<file path="src/rtl/icache_refill_ctrl_if.sv">
// I$ refill bundle: miss request, memory read channel and line-buffer fill port.
// Latency: none (wires only).
// Backpressure: the memory side stalls the controller by withholding mem_gnt_i.
// Ports: master = refill controller, slave = cache/memory environment.
interface icache_refill_ctrl_if #(
    parameter int LINE_WORDS = 8
);
    localparam int IDX_W = $clog2(LINE_WORDS);

    // Miss request from the fetch unit
    logic             miss_i;
    logic [31:0]      miss_paddr_i;
    logic             block_refill_i;
    logic             flush_i;
    // Memory read channel
    logic             mem_req_o;
    logic [31:0]      mem_addr_o;
    logic             mem_gnt_i;
    logic             mem_rvalid_i;
    logic [31:0]      mem_rdata_i;
    logic             mem_err_i;
    // Line-buffer fill and status
    logic             fill_we_o;
    logic [IDX_W-1:0] fill_idx_o;
    logic [31:0]      fill_data_o;
    logic             fill_done_o;
    logic             refill_err_o;
    logic [31:0]      refill_err_tval_o;
    logic             busy_o;

    modport master (
        input  miss_i, miss_paddr_i, block_refill_i, flush_i,
               mem_gnt_i, mem_rvalid_i, mem_rdata_i, mem_err_i,
        output mem_req_o, mem_addr_o, fill_we_o, fill_idx_o, fill_data_o,
               fill_done_o, refill_err_o, refill_err_tval_o, busy_o
    );

    modport slave (
        output miss_i, miss_paddr_i, block_refill_i, flush_i,
               mem_gnt_i, mem_rvalid_i, mem_rdata_i, mem_err_i,
        input  mem_req_o, mem_addr_o, fill_we_o, fill_idx_o, fill_data_o,
               fill_done_o, refill_err_o, refill_err_tval_o, busy_o
    );
endinterface

</file>
<file path="src/rtl/icache_refill_ctrl.sv">
// I$ line refill controller: critical-word-first, one outstanding read at a time.
// Latency: first request one cycle after miss is accepted; fill writes same cycle as rvalid.
// Backpressure: holds mem_req_o/mem_addr_o until mem_gnt_i; waits indefinitely for rvalid.
// Ports: clk, rst_n (async active-low), bus (master modport of icache_refill_ctrl_if).
// LINE_WORDS must be a power of two in 2..16.
module icache_refill_ctrl #(
    parameter int LINE_WORDS = 8
) (
    input  logic                  clk,
    input  logic                  rst_n,
    icache_refill_ctrl_if.master  bus
);
    localparam int IDX_W  = $clog2(LINE_WORDS);
    localparam int BASE_W = 30 - IDX_W;   // line-address bits above index and byte offset

    typedef enum logic [1:0] {IDLE, REQ, WAIT, DRAIN} state_t;

    state_t            state_q, state_d;
    logic [BASE_W-1:0] base_q, base_d;
    logic [IDX_W-1:0]  start_q, start_d;
    logic [IDX_W-1:0]  cnt_q, cnt_d;
    logic [31:0]       tval_q, tval_d;

    logic [IDX_W-1:0]  cur_idx;
    logic [31:0]       beat_addr;
    logic              last_beat;
    logic              req;
    logic              we;
    logic              done;
    logic              err;

    // Index arithmetic is IDX_W wide, so start+count wraps inside the line for free.
    assign cur_idx   = start_q + cnt_q;
    assign beat_addr = {base_q, cur_idx, 2'b00};
    assign last_beat = (cnt_q == IDX_W'(LINE_WORDS - 1));

    always_ff @(posedge clk or negedge rst_n) begin
        if (!rst_n) begin
            state_q <= IDLE;
            base_q  <= '0;
            start_q <= '0;
            cnt_q   <= '0;
            tval_q  <= '0;
        end else begin
            state_q <= state_d;
            base_q  <= base_d;
            start_q <= start_d;
            cnt_q   <= cnt_d;
            tval_q  <= tval_d;
        end
    end

    always_comb begin
        state_d = state_q;
        base_d  = base_q;
        start_d = start_q;
        cnt_d   = cnt_q;
        tval_d  = tval_q;
        req     = 1'b0;
        we      = 1'b0;
        done    = 1'b0;
        err     = 1'b0;

        unique case (state_q)
            IDLE: begin
                if (bus.miss_i && !bus.block_refill_i && !bus.flush_i) begin
                    state_d = REQ;
                    base_d  = bus.miss_paddr_i[31:IDX_W+2];
                    start_d = bus.miss_paddr_i[IDX_W+1:2];
                    cnt_d   = '0;
                end
            end
            REQ: begin
                req = 1'b1;
                if (bus.flush_i) begin
                    // A granted request still owes a response that must be swallowed.
                    state_d = bus.mem_gnt_i ? DRAIN : IDLE;
                end else if (bus.mem_gnt_i) begin
                    state_d = WAIT;
                end
            end
            WAIT: begin
                if (bus.flush_i) begin
                    if (bus.mem_rvalid_i) state_d = IDLE;
                    else                  state_d = DRAIN;
                end else if (bus.mem_rvalid_i) begin
                    if (bus.mem_err_i) begin
                        err     = 1'b1;
                        tval_d  = beat_addr;
                        state_d = IDLE;
                    end else begin
                        we = 1'b1;
                        if (last_beat) begin
                            done    = 1'b1;
                            state_d = IDLE;
                        end else begin
                            cnt_d   = cnt_q + 1'b1;
                            state_d = REQ;
                        end
                    end
                end
            end
            DRAIN: begin
                if (bus.mem_rvalid_i) state_d = IDLE;
            end
            default: state_d = IDLE;
        endcase
    end

    assign bus.mem_req_o         = req;
    assign bus.mem_addr_o        = (state_q == REQ) ? beat_addr : 32'h0;
    assign bus.fill_we_o         = we;
    assign bus.fill_idx_o        = (state_q == WAIT) ? cur_idx : '0;
    assign bus.fill_data_o       = bus.mem_rdata_i;
    assign bus.fill_done_o       = done;
    assign bus.refill_err_o      = err;
    assign bus.refill_err_tval_o = tval_q;
    assign bus.busy_o            = (state_q != IDLE);
endmodule

</file>
<file path="src/flat_wrapper.sv">
// flat-port wrapper written by rule: the top's interface ports become plain ports
module icache_refill_ctrl_flat 
#(
    parameter int LINE_WORDS = 8
)
  (clk, rst_n, bus_miss_i, bus_miss_paddr_i, bus_block_refill_i, bus_flush_i, bus_mem_gnt_i, bus_mem_rvalid_i, bus_mem_rdata_i, bus_mem_err_i, bus_mem_req_o, bus_mem_addr_o, bus_fill_we_o, bus_fill_idx_o, bus_fill_data_o, bus_fill_done_o, bus_refill_err_o, bus_refill_err_tval_o, bus_busy_o);
  icache_refill_ctrl_if #(.LINE_WORDS(LINE_WORDS)) bus_i ();
  input  logic clk;
  input  logic rst_n;
  input wire logic [$bits(bus_i.miss_i)-1:0] bus_miss_i;
  input wire logic [$bits(bus_i.miss_paddr_i)-1:0] bus_miss_paddr_i;
  input wire logic [$bits(bus_i.block_refill_i)-1:0] bus_block_refill_i;
  input wire logic [$bits(bus_i.flush_i)-1:0] bus_flush_i;
  input wire logic [$bits(bus_i.mem_gnt_i)-1:0] bus_mem_gnt_i;
  input wire logic [$bits(bus_i.mem_rvalid_i)-1:0] bus_mem_rvalid_i;
  input wire logic [$bits(bus_i.mem_rdata_i)-1:0] bus_mem_rdata_i;
  input wire logic [$bits(bus_i.mem_err_i)-1:0] bus_mem_err_i;
  output wire logic [$bits(bus_i.mem_req_o)-1:0] bus_mem_req_o;
  output wire logic [$bits(bus_i.mem_addr_o)-1:0] bus_mem_addr_o;
  output wire logic [$bits(bus_i.fill_we_o)-1:0] bus_fill_we_o;
  output wire logic [$bits(bus_i.fill_idx_o)-1:0] bus_fill_idx_o;
  output wire logic [$bits(bus_i.fill_data_o)-1:0] bus_fill_data_o;
  output wire logic [$bits(bus_i.fill_done_o)-1:0] bus_fill_done_o;
  output wire logic [$bits(bus_i.refill_err_o)-1:0] bus_refill_err_o;
  output wire logic [$bits(bus_i.refill_err_tval_o)-1:0] bus_refill_err_tval_o;
  output wire logic [$bits(bus_i.busy_o)-1:0] bus_busy_o;
  assign bus_i.miss_i = bus_miss_i;
  assign bus_i.miss_paddr_i = bus_miss_paddr_i;
  assign bus_i.block_refill_i = bus_block_refill_i;
  assign bus_i.flush_i = bus_flush_i;
  assign bus_i.mem_gnt_i = bus_mem_gnt_i;
  assign bus_i.mem_rvalid_i = bus_mem_rvalid_i;
  assign bus_i.mem_rdata_i = bus_mem_rdata_i;
  assign bus_i.mem_err_i = bus_mem_err_i;
  assign bus_mem_req_o = bus_i.mem_req_o;
  assign bus_mem_addr_o = bus_i.mem_addr_o;
  assign bus_fill_we_o = bus_i.fill_we_o;
  assign bus_fill_idx_o = bus_i.fill_idx_o;
  assign bus_fill_data_o = bus_i.fill_data_o;
  assign bus_fill_done_o = bus_i.fill_done_o;
  assign bus_refill_err_o = bus_i.refill_err_o;
  assign bus_refill_err_tval_o = bus_i.refill_err_tval_o;
  assign bus_busy_o = bus_i.busy_o;
  icache_refill_ctrl #(.LINE_WORDS(LINE_WORDS)) u_core (.clk(clk), .rst_n(rst_n), .bus(bus_i));
endmodule
</file>
<file path="config.mk">
export PLATFORM = ihp-sg13g2
export DESIGN_NAME = icache_refill_ctrl_flat
export DESIGN_NICKNAME = d
export VERILOG_FILES = /design/src/rtl/icache_refill_ctrl_if.sv /design/src/rtl/icache_refill_ctrl.sv /design/src/flat_wrapper.sv
export SDC_FILE = /design/constraint.sdc
export NUM_CORES = 1
export LEC_CHECK = 0
export ABC_AREA = 1
export CORE_MARGIN = 24
export CORE_UTILIZATION = 30
export CTS_CLUSTER_DIAMETER = 40
export DETAILED_ROUTE_END_ITERATION = 10
export DONT_BUFFER_PORTS = 1
export GPL_TIMING_DRIVEN = 0
export PLACE_DENSITY_LB_ADDON = 0.05
export SLEW_MARGIN = 20
export SYNTH_ARGS = -nofsm -noshare
export SYNTH_HDL_FRONTEND = slang
export SYNTH_SLANG_ARGS = --single-unit
</file>
<file path="constraint.sdc">
create_clock -name clk -period 1.6 [get_ports clk]
set_clock_uncertainty 0.1 [all_clocks]
set_input_delay 0.32 -clock clk [delete_from_list [all_inputs] [get_ports clk]]
set_output_delay 0.32 -clock clk [all_outputs]
set_load 0.01 [all_outputs]
</file>
# Word level (Yosys, flattened, before mapping)
# Cells that the tools add are included.
dict set report word_totals {
  input_bits 72
  elab_cells 64
  regBits 65
  out_inout_bits 104
}
dict set report op_classes {
  n_reduce_logical 11
  n_addsub 2
  n_eq_ne 12
  muxes 33
  bitwise_logic 1
}
# op count
set op_table {}
lappend op_table {{two-way mux 32 bit} 1}
lappend op_table {{two-way mux 2 bit} 9}
lappend op_table {{two-way mux 3 bit} 6}
lappend op_table {{two-way mux 1 bit} 15}
lappend op_table {{!= test 2 bit (second input constant)} 5}
lappend op_table {{case mux 2 bit (4 select lines)} 1}
lappend op_table {{AND reduction 4 bit} 2}
lappend op_table {{!= test 3 bit (second input constant)} 2}
lappend op_table {{case mux 3 bit (2 select lines)} 1}
lappend op_table {{AND reduction 6 bit} 1}
lappend op_table {{== test 2 bit (second input constant)} 2}
lappend op_table {{nonzero test 2 bit} 2}
lappend op_table {{adder 3 x 1 -> 3 bit (second input constant)} 1}
lappend op_table {{adder 3 bit} 1}
lappend op_table {{== test 3 bit (second input constant)} 1}
lappend op_table {{== test 2 x 1 -> 1 bit (second input constant)} 1}
lappend op_table {{logical AND 1 bit} 2}
lappend op_table {{logical NOT 1 bit} 2}
lappend op_table {{logical NOT 2 bit} 1}
lappend op_table {{!= test 2 x 1 -> 1 bit (second input constant)} 1}
lappend op_table {{AND reduction 2 bit} 1}
lappend op_table {{inverter 1 bit} 1}

# Logic depth before layout (Yosys ltp)
# Gate-level depths: netlist of the first run.
dict set report depth {
  depth_word 6
  depth_mapped 8
  depth_no_buf 8
}

# Worst setup path before layout of the first run
# Ideal clock, no wire load.
dict set report synth_path {
  path_kind {input to output}
  start {input bus_mem_rvalid_i}
  end {output bus_fill_done_o}
  stages 4
  t_required_ns 1.180
  setup_slack_ns 0.433
  arrival_time_ns 0.747
  path_buffers 0
  path_cell_list {inv_1 -> nor3_1 -> and2_1 -> nor2b_1}
}
dict set report synth_via {
  elab_chain_len 3
}
# element line
set synth_rtl {}
lappend synth_rtl {{start: declaration} flat_wrapper.sv:15} ;# input wire logic [$bits(bus_i.mem_rvalid_i)-1:0] bus_mem_rvalid_i;
lappend synth_rtl {{two-way mux 1 bit} icache_refill_ctrl.sv:86} ;# end else if (bus.mem_rvalid_i) begin
lappend synth_rtl {{two-way mux 1 bit} icache_refill_ctrl.sv:83} ;# if (bus.flush_i) begin
lappend synth_rtl {{two-way mux 1 bit} icache_refill_ctrl.sv:64} ;# unique case (state_q)
lappend synth_rtl {{end: declaration} flat_wrapper.sv:23} ;# output wire logic [$bits(bus_i.fill_done_o)-1:0] bus_fill_done_o;
# No other way between the ends.

# Final worst setup path of the first run
dict set report layout_path {
  start {register u_core.state_q[1]}
  end {output bus_fill_done_o}
}
dict set report layout_via {
  elab_chain_len 2
}
# element line
set layout_rtl {}
lappend layout_rtl {{start: declaration} icache_refill_ctrl.sv:18} ;# state_t state_q, state_d;
lappend layout_rtl {{start signal: assignment} icache_refill_ctrl.sv:45} ;# state_q <= state_d;
lappend layout_rtl {{== test 2 bit} icache_refill_ctrl.sv:64}
lappend layout_rtl {{two-way mux 1 bit} icache_refill_ctrl.sv:64}
# No other way between the ends.

==> results.cfg, run 1 <==
[status]
status = finished with violations
failed_checks = max-fanout violations

[die]
well_tap_count = 0
ios = 176
die_h_um = 186
num_rows = 35
die_w_um = 186
start_util_pct = 31.4
dieArea_um2 = 34700
coreArea_um2 = 18200

[logic_synthesis]
synth.yosys.warnings = 1
syn_inst = 386
synthTopCellsByArea = dfrbpq_1 (56%), nor2_1 (9.1%), nand2_1 (8.0%)
ys_ff_latch = 65
synth_cell_types = 24
synth_area_um2 = 5730
synth_top_area_share_pct = 55.6
yosysTopAreaCell = dfrbpq_1
synth.avg_cell_area_um2 = 14.8
synth-seq-area-share_pct = 55.6

[worst_setup_path]
reg2reg_to = u_core.bus.refill_err_tval_o[2]$_DFFE_PN0P_
worstSetupEndpointType = primary output
ff2ff_path_depth = 9
max_stage_delay_ns = 0.23
required_ns = 1.18
r2r_start = u_core.state_q[1]$_DFFE_PN0P_
reg2reg_slack_ns = 0.14
setup.worst_path.start_class = flip-flop
crit_fanout = 6
slowest_stage = dfrbpq_2
crit_arrival_ns = 1.08
path_cells = inv_2 -> nor2_2 -> and2_1 -> nor2b_1
path_buf_inv = 1
critPathTopFamily = simple AND/OR/NAND/NOR gates
path_class = flip-flop to primary output

[job]
drv_cap = 0

[final_layout]
post-route-util_pct = 37.8
drive_gt1_share_pct = 14.5
area_growth_pct = 20.3
fill_cells = 1224
finalNetCount = 522
final_common_cell = dfrbpq_1
most-common-layout-cells = dfrbpq_1 (64), nand2_1 (61), inv_1 (55), buf_1 (55), nor2_1 (47)
n_antenna_cell = 0

[sta]
period_share_pct = 93.8
clock.fmax_mhz = 667
hold_viol = 0
maxSlewHeadroom_pct = 90.8
finalSetupViolCount = 0
holdWs_ns = 0.00453
rsz0062_at_grt = no
drv_fanout = 1
period_minus_slack_ns = 1.50
worstMarginPinSlew_ns = 0.230
final_max_slew_viol_count = 0

[pwr]
pwr_density_cell_nw_per_um2 = 886
ir_drop_v = 0.00596
leakage_nw = 734

[clocking]
cts.sinks = 65
htreeDepth = 4
cts_tree = done
path_clk_slew_ns = 0.03
cts_buffers = 17
clk_path_buf_depth = 2
ctsRootBufferMaster = buf_4
clk_latency_ns = 0.33

[drt]
via_count = 2492
topRoutingLayerUsed = Metal4
vias_per_cell = 5.38
drc = 0
metal2_length_um = 8440
drt_pass1_iterations = 4
route.antenna.remaining_nets = 0
wl_metal3_um = 8540
drt_iter0_drc = 65
wl_metal4_um = 6
wl_um = 17000
wire_per_inst_um = 36.7

[grt]
grt-ovfl-total = 0
grt_pass1_vias = 2745
grt_usage_pct = 6.58
grt_pass1_wl_um = 23600
antenna_found_initial = 0
grt_max_degree = 66

[placement]
gp_congestion = 0.598
hpwl_um = 13500
portBuffers = 0

[hold_path]
hold_class = primary input to async pin
[logic make-up after synthesis]
logic type	after synthesis	share of synthesized area (%)
XOR/XNOR	3	0.760
buffers and inverters	96	12.4
multiplexers	2	0.634
AND/OR/NAND/NOR	157	20.7
flip-flops	65	55.6
AO/OA/AOI/OAI	62	9.82
other	1	0.127
[flip-flops by register name, summed over array words and instances, names as in the netlist]
register                      flops
u_core.base_q                    27
u_core.bus.refill_err_tval_o     30
u_core.cnt_q                      3
u_core.start_q                    3
u_core.state_q                    2
[power breakdown]
part / switching, mW / internal, mW / total [mW]
registers: 0.275 / 3.07 / 3.34
logic: 0.952 / 0.523 / 1.48
clock network: 0.506 / 0.780 / 1.29
total: 1.73 / 4.37 / 6.10
[stage by stage]
stage | total power [mW] | worst slack [ns] | TNS [ns] | area [µm²] | std cells
6_report | 6.10 | 0.0997 | 0 | 6890 | 463
3_3_place_gp | 4.63 | 0.222 | 0 | 5750 | 389
2_1_floorplan | 4.17 | 0.433 | 0 | 5750 | 389
3_5_place_dp | 4.69 | -0.0703 | -0.542 | 5860 | 404
5_1_grt | 6.50 | 0.00186 | 0 | 6890 | 463
4_1_cts | 6.15 | -0.00584 | -0.0112 | 6700 | 452
[Yosys cell counts]
cell type	count
nand2_1	63
buf_2	5
buf_8	1
inv_1	41
nand3b_1	1
xnor2_1	1
buf_4	3
nand2b_1	1
dfrbpq_1	65
and2_1	1
mux2_1	2
nor2b_1	3
o21ai_1	31
nor3_1	5
nor2_1	72
a21oi_1	31
buf_16	1
buf_1	44
nor2_2	1
tielo	1
inv_2	1
nand3_1	9
xor2_1	2
nand4_1	1
[how the worst max path moves through the flow]
stage | startpoint | to | slack [ns] | cells past startpoint
after floorplan | bus_mem_rvalid_i | bus_fill_done_o | 0.43 | 4
after global placement | u_core.state_q[1]$_DFFE_PN0P_ | bus_mem_addr_o[13] | 0.22 | 4
after detailed placement | u_core.state_q[1]$_DFFE_PN0P_ | u_core.bus.refill_err_tval_o[31]$_DFFE_PN0P_ | -0.07 | 9
after CTS | u_core.state_q[0]$_DFFE_PN0P_ | bus_mem_addr_o[16] | -0.006 | 5
after global routing | u_core.state_q[1]$_DFFE_PN0P_ | bus_fill_done_o | 0.002 | 4
final | u_core.state_q[1]$_DFFE_PN0P_ | bus_fill_done_o | 0.1 | 4
[worst reg2reg max path, stage delays in order, from the launching register on]
cell	delay, ns
dfrbpq_2	0.23
inv_2	0.07
nor2_2	0.11
nand4_1	0.15
buf_4	0.13
buf_8	0.08
buf_2	0.13
buf_16	0.10
buf_2	0.13
o21ai_1	0.10
[layer usage]
metal   global-route usage, %  vias to the layer above
Metal1                      -                     1364
Metal3                   11.8                        2
Metal5                      0                        -
Metal2                   14.8                     1126
Metal4                      0                        0
[timing repair]
action | in CTS | in global routing
gates resized for setup | 31 | 14
setup buffers | 0 | 5
setup endpoints to repair | 33 | 37
pin swaps | 1 | 2
endpoints found under the hold margin | 16 | 6
hold buffers | 16 | 6
[cell type report]
type | instances | area (µm²) | area share [%]
Clock buffer | 17 | 392 | 5.69
Multi-Input combinational cell | 224 | 1930 | 28.0
Tie cell | 4 | 29.0 | 0.421
Sequential cell | 65 | 3190 | 46.2
Timing Repair Buffer | 42 | 550 | 7.98
Clock inverter | 15 | 81.6 | 1.18
Inverter | 42 | 232 | 3.37
Buffer | 54 | 494 | 7.16
(Power assumes the default switching activity.)
==> run 2: changes to the inputs <==
--- a/config.mk
+++ b/config.mk
@@ -5,7 +5,6 @@
 export SDC_FILE = /design/constraint.sdc
 export NUM_CORES = 1
 export LEC_CHECK = 0
-export ABC_AREA = 1
 export CORE_MARGIN = 24
 export CORE_UTILIZATION = 30
 export CTS_CLUSTER_DIAMETER = 40
@@ -13,6 +12,7 @@
 export DONT_BUFFER_PORTS = 1
 export GPL_TIMING_DRIVEN = 0
 export PLACE_DENSITY_LB_ADDON = 0.05
+export SKIP_LAST_GASP = 1
 export SLEW_MARGIN = 20
 export SYNTH_ARGS = -nofsm -noshare
 export SYNTH_HDL_FRONTEND = slang
==> run 2 against run 1 <==
  * The run ends with negative hold slack, max-fanout violations, negative setup slack unresolved
  * First-iteration DRC count increased by 4.6%
  * Combinational power decreased by 3%
  * Global-route usage decreased by 0.65 points
  * Flip-flop and latch count unchanged
  * Critical endpoint unchanged
  * Largest cell class unchanged
==> results.cfg, run 2 <==
[drt]
wire_per_inst_um = 42.7
route.antenna.remaining_nets = 0
via_count = 1962
wl_um = 14800
drc = 0
vias_per_cell = 5.67
drt_iter0_drc = 68
drt_pass1_iterations = 4

[status]
status = finished with violations
failed_checks = negative hold slack, max-fanout violations, negative setup slack

[final_layout]
final_area_um2 = 6830
finalNetCount = 405
fill_cells = 1090
largest_reg_flops = 30
final_common_cell = dfrbpq_1
area_growth_pct = 25.4
most-common-layout-cells = dfrbpq_1 (62), mux2_1 (56), buf_1 (48)
ff_latch_area_um2 = 3190
multi_input_area_um2 = 1870
drive_gt1_share_pct = 19.9
n_antenna_cell = 0

[pwr]
ir_drop_v = 0.00602
finalPower_mw = 6.33
pwr_density_cell_nw_per_um2 = 927
leakage_nw = 736

[logic_synthesis]
synth_cell_types = 26
synth_top_area_share_pct = 58.4
synth-seq-area-share_pct = 58.4
synth.yosys.warnings = 1
yosysTopAreaCell = dfrbpq_1
synthTopCellsByArea = dfrbpq_1 (58%), mux2_1 (19%), buf_1 (5.7%)
ys_ff_latch = 65
synth_area_um2 = 5450
syn_inst = 256
synth.avg_cell_area_um2 = 21.3
synth_top_flop_cell = dfrbpq_1
synth.most_common_cell = dfrbpq_1
synth_common_cells = dfrbpq_1 (65), mux2_1 (56), buf_1 (43)

[worst_setup_path]
worstSetupEndpointType = primary output
required_ns = 1.18
setup.worst_path.start_class = flip-flop
crit_fanout = 7
crit_arrival_ns = 1.22
path_class = flip-flop to primary output

[die]
num_rows = 35
coreArea_um2 = 17800
start_util_pct = 30.6
die_w_um = 183
dieArea_um2 = 33400
well_tap_count = 0
die_h_um = 183
ios = 176

[grt]
metal4_usage_pct = 0
grt-ovfl-total = 0
grt_pass1_wl_um = 20000
grt_max_degree = 66
metal3_usage_pct = 10.5
metal2_usage_pct = 13.6
grt_pass1_vias = 2175
grt-busiest-layer = Metal2
grt_usage_pct = 5.93
antenna_found_initial = 0

[sta]
period_share_pct = 103
drv_fanout = 2
holdWs_ns = -0.00390
final_max_slew_viol_count = 0
setup_ws_ns = -0.0430
rsz0062_at_grt = yes
worstMarginPinSlew_ns = 0.436
finalSetupViolCount = 11
hold_viol = 9
period_minus_slack_ns = 1.64
maxSlewHeadroom_pct = 82.6
clock.fmax_mhz = 609

[job]
drv_cap = 0

[placement]
hpwl_um = 11300
gp_congestion = 0.577
portBuffers = 0
dpl_cell_area_um2 = 5540

[clocking]
path_clk_slew_ns = 0.03
cts_buffers = 17
cts.sinks = 65
cts_tree = done
clk_path_buf_depth = 2
htreeDepth = 4
clk_latency_ns = 0.33
ctsRootBufferMaster = buf_4

[hold_path]
hold_class = primary input to async pin
==> run 2: cells by family after synthesis <==
group | count (synthesis) | synth area share, %
multiplexers | 58 | 19.4
other | 1 | 0.133
AND/OR/NAND/NOR | 58 | 10.1
AO/OA/AOI/OAI | 14 | 2.53
buffers and inverters | 55 | 8.13
XOR/XNOR | 5 | 1.33
flip-flops | 65 | 58.4
==> run 2: metal layers <==
| layer | wire length, µm | up-vias |
|---|---|---|
| Metal1 | - | 1040 |
| Metal2 | 7450 | 903 |
| Metal3 | 7270 | 19 |
| Metal4 | 63 | 0 |
| Metal5 | 0 | - |
==> run 2: area by class of cell <==
| type | count | share of cell area (%) |
|---|---|---|
| Sequential cell | 65 | 46.7 |
| Multi-Input combinational cell | 135 | 27.3 |
| Timing Repair Buffer | 57 | 11.8 |
| Buffer | 47 | 6.37 |
| Clock buffer | 17 | 5.74 |
| Clock inverter | 15 | 1.19 |
| Inverter | 6 | 0.505 |
| Tie cell | 4 | 0.425 |
==> run 2: where the power goes <==
group	internal [mW]	switching [mW]	total [mW]
Sequential	3.20	0.406	3.61
Combinational	0.828	0.616	1.44
Clock	0.780	0.496	1.28
==> run 2: path summary, 6_finish.rpt <==
check | depth (start not counted) | start | slack [ns] | to
setup / recovery | 3 | u_core.state_q[0]$_DFFE_PN0P_ | -0.04 | bus_fill_done_o
hold / removal | 0 | rst_n | -0.004 | u_core.bus.refill_err_tval_o[21]$_DFFE_PN0P_
setup reg to reg | 7 | u_core.state_q[0]$_DFFE_PN0P_ | 0.14 | u_core.base_q[5]$_DFFE_PN0P_
hold reg to reg | 1 | u_core.base_q[15]$_DFFE_PN0P_ | 0.22 | u_core.bus.refill_err_tval_o[20]$_DFFE_PN0P_
max in group asynchronous | 1 | rst_n | 0.61 | u_core.base_q[3]$_DFFE_PN0P_
min in group clk | 1 | bus_miss_paddr_i[18] | 0.02 | u_core.base_q[13]$_DFFE_PN0P_
==> run 2: critical path: stages (launching register included) <==
cell      delay, ns
dfrbpq_2       0.18
nand2b_2       0.11
nor4_2         0.30
and4_2         0.29
==> run 2: metrics by stage <==
step / std cells / setup TNS (ns) / util (%) / setup WS, ns
2_1_floorplan: 259 / 0 / - / 0.243
3_3_place_gp: 259 / 0 / 30.8 / 0.0134
3_5_place_dp: 269 / -6.30 / 31.2 / -0.277
4_1_cts: 320 / -2.67 / 35.8 / -0.122
5_1_grt: 346 / -2.85 / 38.4 / -0.194
6_report: 346 / -0.145 / 38.4 / -0.0430
==> run 2: repair_timing <==
action	CTS	global route
setup endpoints to repair	54	74
resized for setup	30	25
hold buffers	8	23
endpoints found under the hold margin	8	23
setup buffers	14	6
pin swaps	5	6
==> run 3: changes to the inputs <==
--- a/config.mk
+++ b/config.mk
@@ -12,7 +12,6 @@
 export DONT_BUFFER_PORTS = 1
 export GPL_TIMING_DRIVEN = 0
 export PLACE_DENSITY_LB_ADDON = 0.05
-export SKIP_LAST_GASP = 1
 export SLEW_MARGIN = 20
 export SYNTH_ARGS = -nofsm -noshare
 export SYNTH_HDL_FRONTEND = slang
==> run 3 against run 2 <==
  * The run still ends with negative hold slack, max-fanout violations, negative setup slack unresolved
  * Core utilization decreased by 0.15 points
  * Via count is the same
  * Wire length is essentially flat
  * Die area stayed put
  * Non-clock buffer count fell by 2
  * Clock power barely moved
  * Flip-flop and latch count unchanged
  * Critical path type unchanged
  * Critical endpoint unchanged
  * Largest cell class unchanged
  * Highest routed layer unchanged
==> results.cfg, run 3 (synthesis gave the netlist of run 2 again) <==
[drt]
vias_per_cell = 5.70
drc = 0
route.antenna.remaining_nets = 0
wl_metal3_um = 7290
drt_pass1_iterations = 4
drt_iter0_drc = 69
wire_per_inst_um = 43.0
metal2_length_um = 7440
via_count = 1962
wl_metal4_um = 57
wl_um = 14800

[worst_setup_path]
reg2reg_slack_ns = 0.15
path_class = flip-flop to primary output
reg2reg_to = u_core.base_q[6]$_DFFE_PN0P_
worstSetupEndpointType = primary output
path_cells = nand2b_1 -> nor4_2 -> and4_1
crit_fanout = 7
r2r_start = u_core.state_q[1]$_DFFE_PN0P_
slowest_stage = nor4_2
required_ns = 1.18
max_stage_delay_ns = 0.31
crit_arrival_ns = 1.22
ff2ff_path_depth = 7
setup.worst_path.start_class = flip-flop

[sta]
clock.fmax_mhz = 611
period_minus_slack_ns = 1.64
period_share_pct = 102
hold_viol = 13
drv_fanout = 2
tns_ns = -0.138
finalSetupViolCount = 13
rsz0062_at_grt = yes
worstMarginPinSlew_ns = 0.438
setup_ws_ns = -0.0364
final_max_slew_viol_count = 0
maxSlewHeadroom_pct = 82.5
holdWs_ns = -0.00477

[final_layout]
largest_reg_flops = 30
area_growth_pct = 24.9
most-common-layout-cells = dfrbpq_1 (62), mux2_1 (56), buf_1 (47)
final_area_um2 = 6810
final_common_cell = dfrbpq_1
finalNetCount = 403
n_antenna_cell = 0
drive_gt1_share_pct = 18.9

[job]
drv_cap = 0

[grt]
grt_usage_pct = 5.93
grt_pass1_wl_um = 20000
grt-ovfl-total = 0
grt_pass1_vias = 2175
antenna_found_initial = 0
grt_max_degree = 66

[clocking]
ctsRootBufferMaster = buf_4
path_clk_slew_ns = 0.03
clk_latency_ns = 0.33
clk_path_buf_depth = 2
cts_buffers = 17
htreeDepth = 4
cts.sinks = 65
cts_tree = done

[status]
failed_checks = negative hold slack, max-fanout violations, negative setup slack
status = finished with violations

[die]
ios = 176
dieArea_um2 = 33400
die_h_um = 183
well_tap_count = 0
coreArea_um2 = 17800
num_rows = 35
die_w_um = 183
start_util_pct = 30.6

[placement]
hpwl_um = 11300
gp_congestion = 0.577
portBuffers = 0
dpl_cell_area_um2 = 5540

[pwr]
ir_drop_v = 0.00612
p_clk_share_pct = 20.2
p_seq_share_pct = 57.1
pwr_density_cell_nw_per_um2 = 929
leakage_nw = 738
internal_power_mw = 4.80
switching_power_mw = 1.51
switching_share_pct = 24.0
power.share.combinational_pct = 22.6

[hold_path]
hold_class = primary input to async pin
## run 3: changes by cell type in the layout (fill, tap and decap cells not counted), sizes merged
cell	change
buf	-2
## run 3: area by class of cell
| cell class | count | area, µm² |
|---|---|---|
| fill | 1088 | 11000 |
| sequential | 65 | 3190 |
| multi-input combinational | 135 | 1860 |
| timing repair buffer | 55 | 787 |
| buffer | 47 | 435 |
| clock buffer | 17 | 392 |
| clock inverter | 15 | 81.6 |
| inverter | 6 | 32.7 |
| tie | 4 | 29.0 |
## run 3: timing repair
item / in CTS / in global routing
setup buffers: 14 / 4
pin swaps: 5 / 4
gates resized for setup: 34 / 17
hold buffers: 8 / 23
setup endpoints to repair: 54 / 74
endpoints found under the hold margin: 8 / 23
## run 3: layer usage
metal	global-route usage [%]	part of all wire, %
Metal4	0	0.39
Metal2	13.6	50
Metal3	10.5	49
Metal5	0	0
## run 3: how the worst max path moves through the flow
stage / startpoint / end / cells past startpoint
2_1_floorplan: bus_flush_i / bus_fill_done_o / 3
3_3_place_gp: bus_flush_i / bus_refill_err_o / 6
3_5_place_dp: bus_flush_i / u_core.base_q[6]$_DFFE_PN0P_ / 5
4_1_cts: u_core.state_q[0]$_DFFE_PN0P_ / bus_fill_done_o / 3
5_1_grt: u_core.state_q[0]$_DFFE_PN0P_ / bus_fill_done_o / 3
6_report: u_core.state_q[0]$_DFFE_PN0P_ / bus_fill_done_o / 3
## run 3: per-stage QoR
stage / setup WS, ns / total power [mW] / util [%] / cells / hold slack (ns)
2_1_floorplan: 0.243 / 4.39 / - / 259 / 0.188
3_3_place_gp: 0.0134 / 4.77 / 30.8 / 259 / 0.214
3_5_place_dp: -0.277 / 4.83 / 31.2 / 269 / 0.216
4_1_cts: -0.122 / 6.34 / 35.8 / 320 / 0.00000566
5_1_grt: -0.191 / 6.68 / 38.3 / 344 / 0.00178
6_report: -0.0364 / 6.32 / 38.3 / 344 / -0.00477
## run 3: power by group through the flow
stage | Clock, mW | Sequential, mW | Combinational (mW)
after floorplan | 0 | 3.50 | 0.890
after global placement | 0 | 3.66 | 1.12
after detailed placement | 0 | 3.66 | 1.16
after CTS | 1.32 | 3.64 | 1.37
after global routing | 1.39 | 3.70 | 1.59
final | 1.28 | 3.61 | 1.43
## run 3: worst max-delay path, delay by kind of cell (launching register included)
| family | cells | cell delay [ns] |
|---|---|---|
| DFF | 1 | 0.18 |
| and+or+nand+nor | 3 | 0.69 |
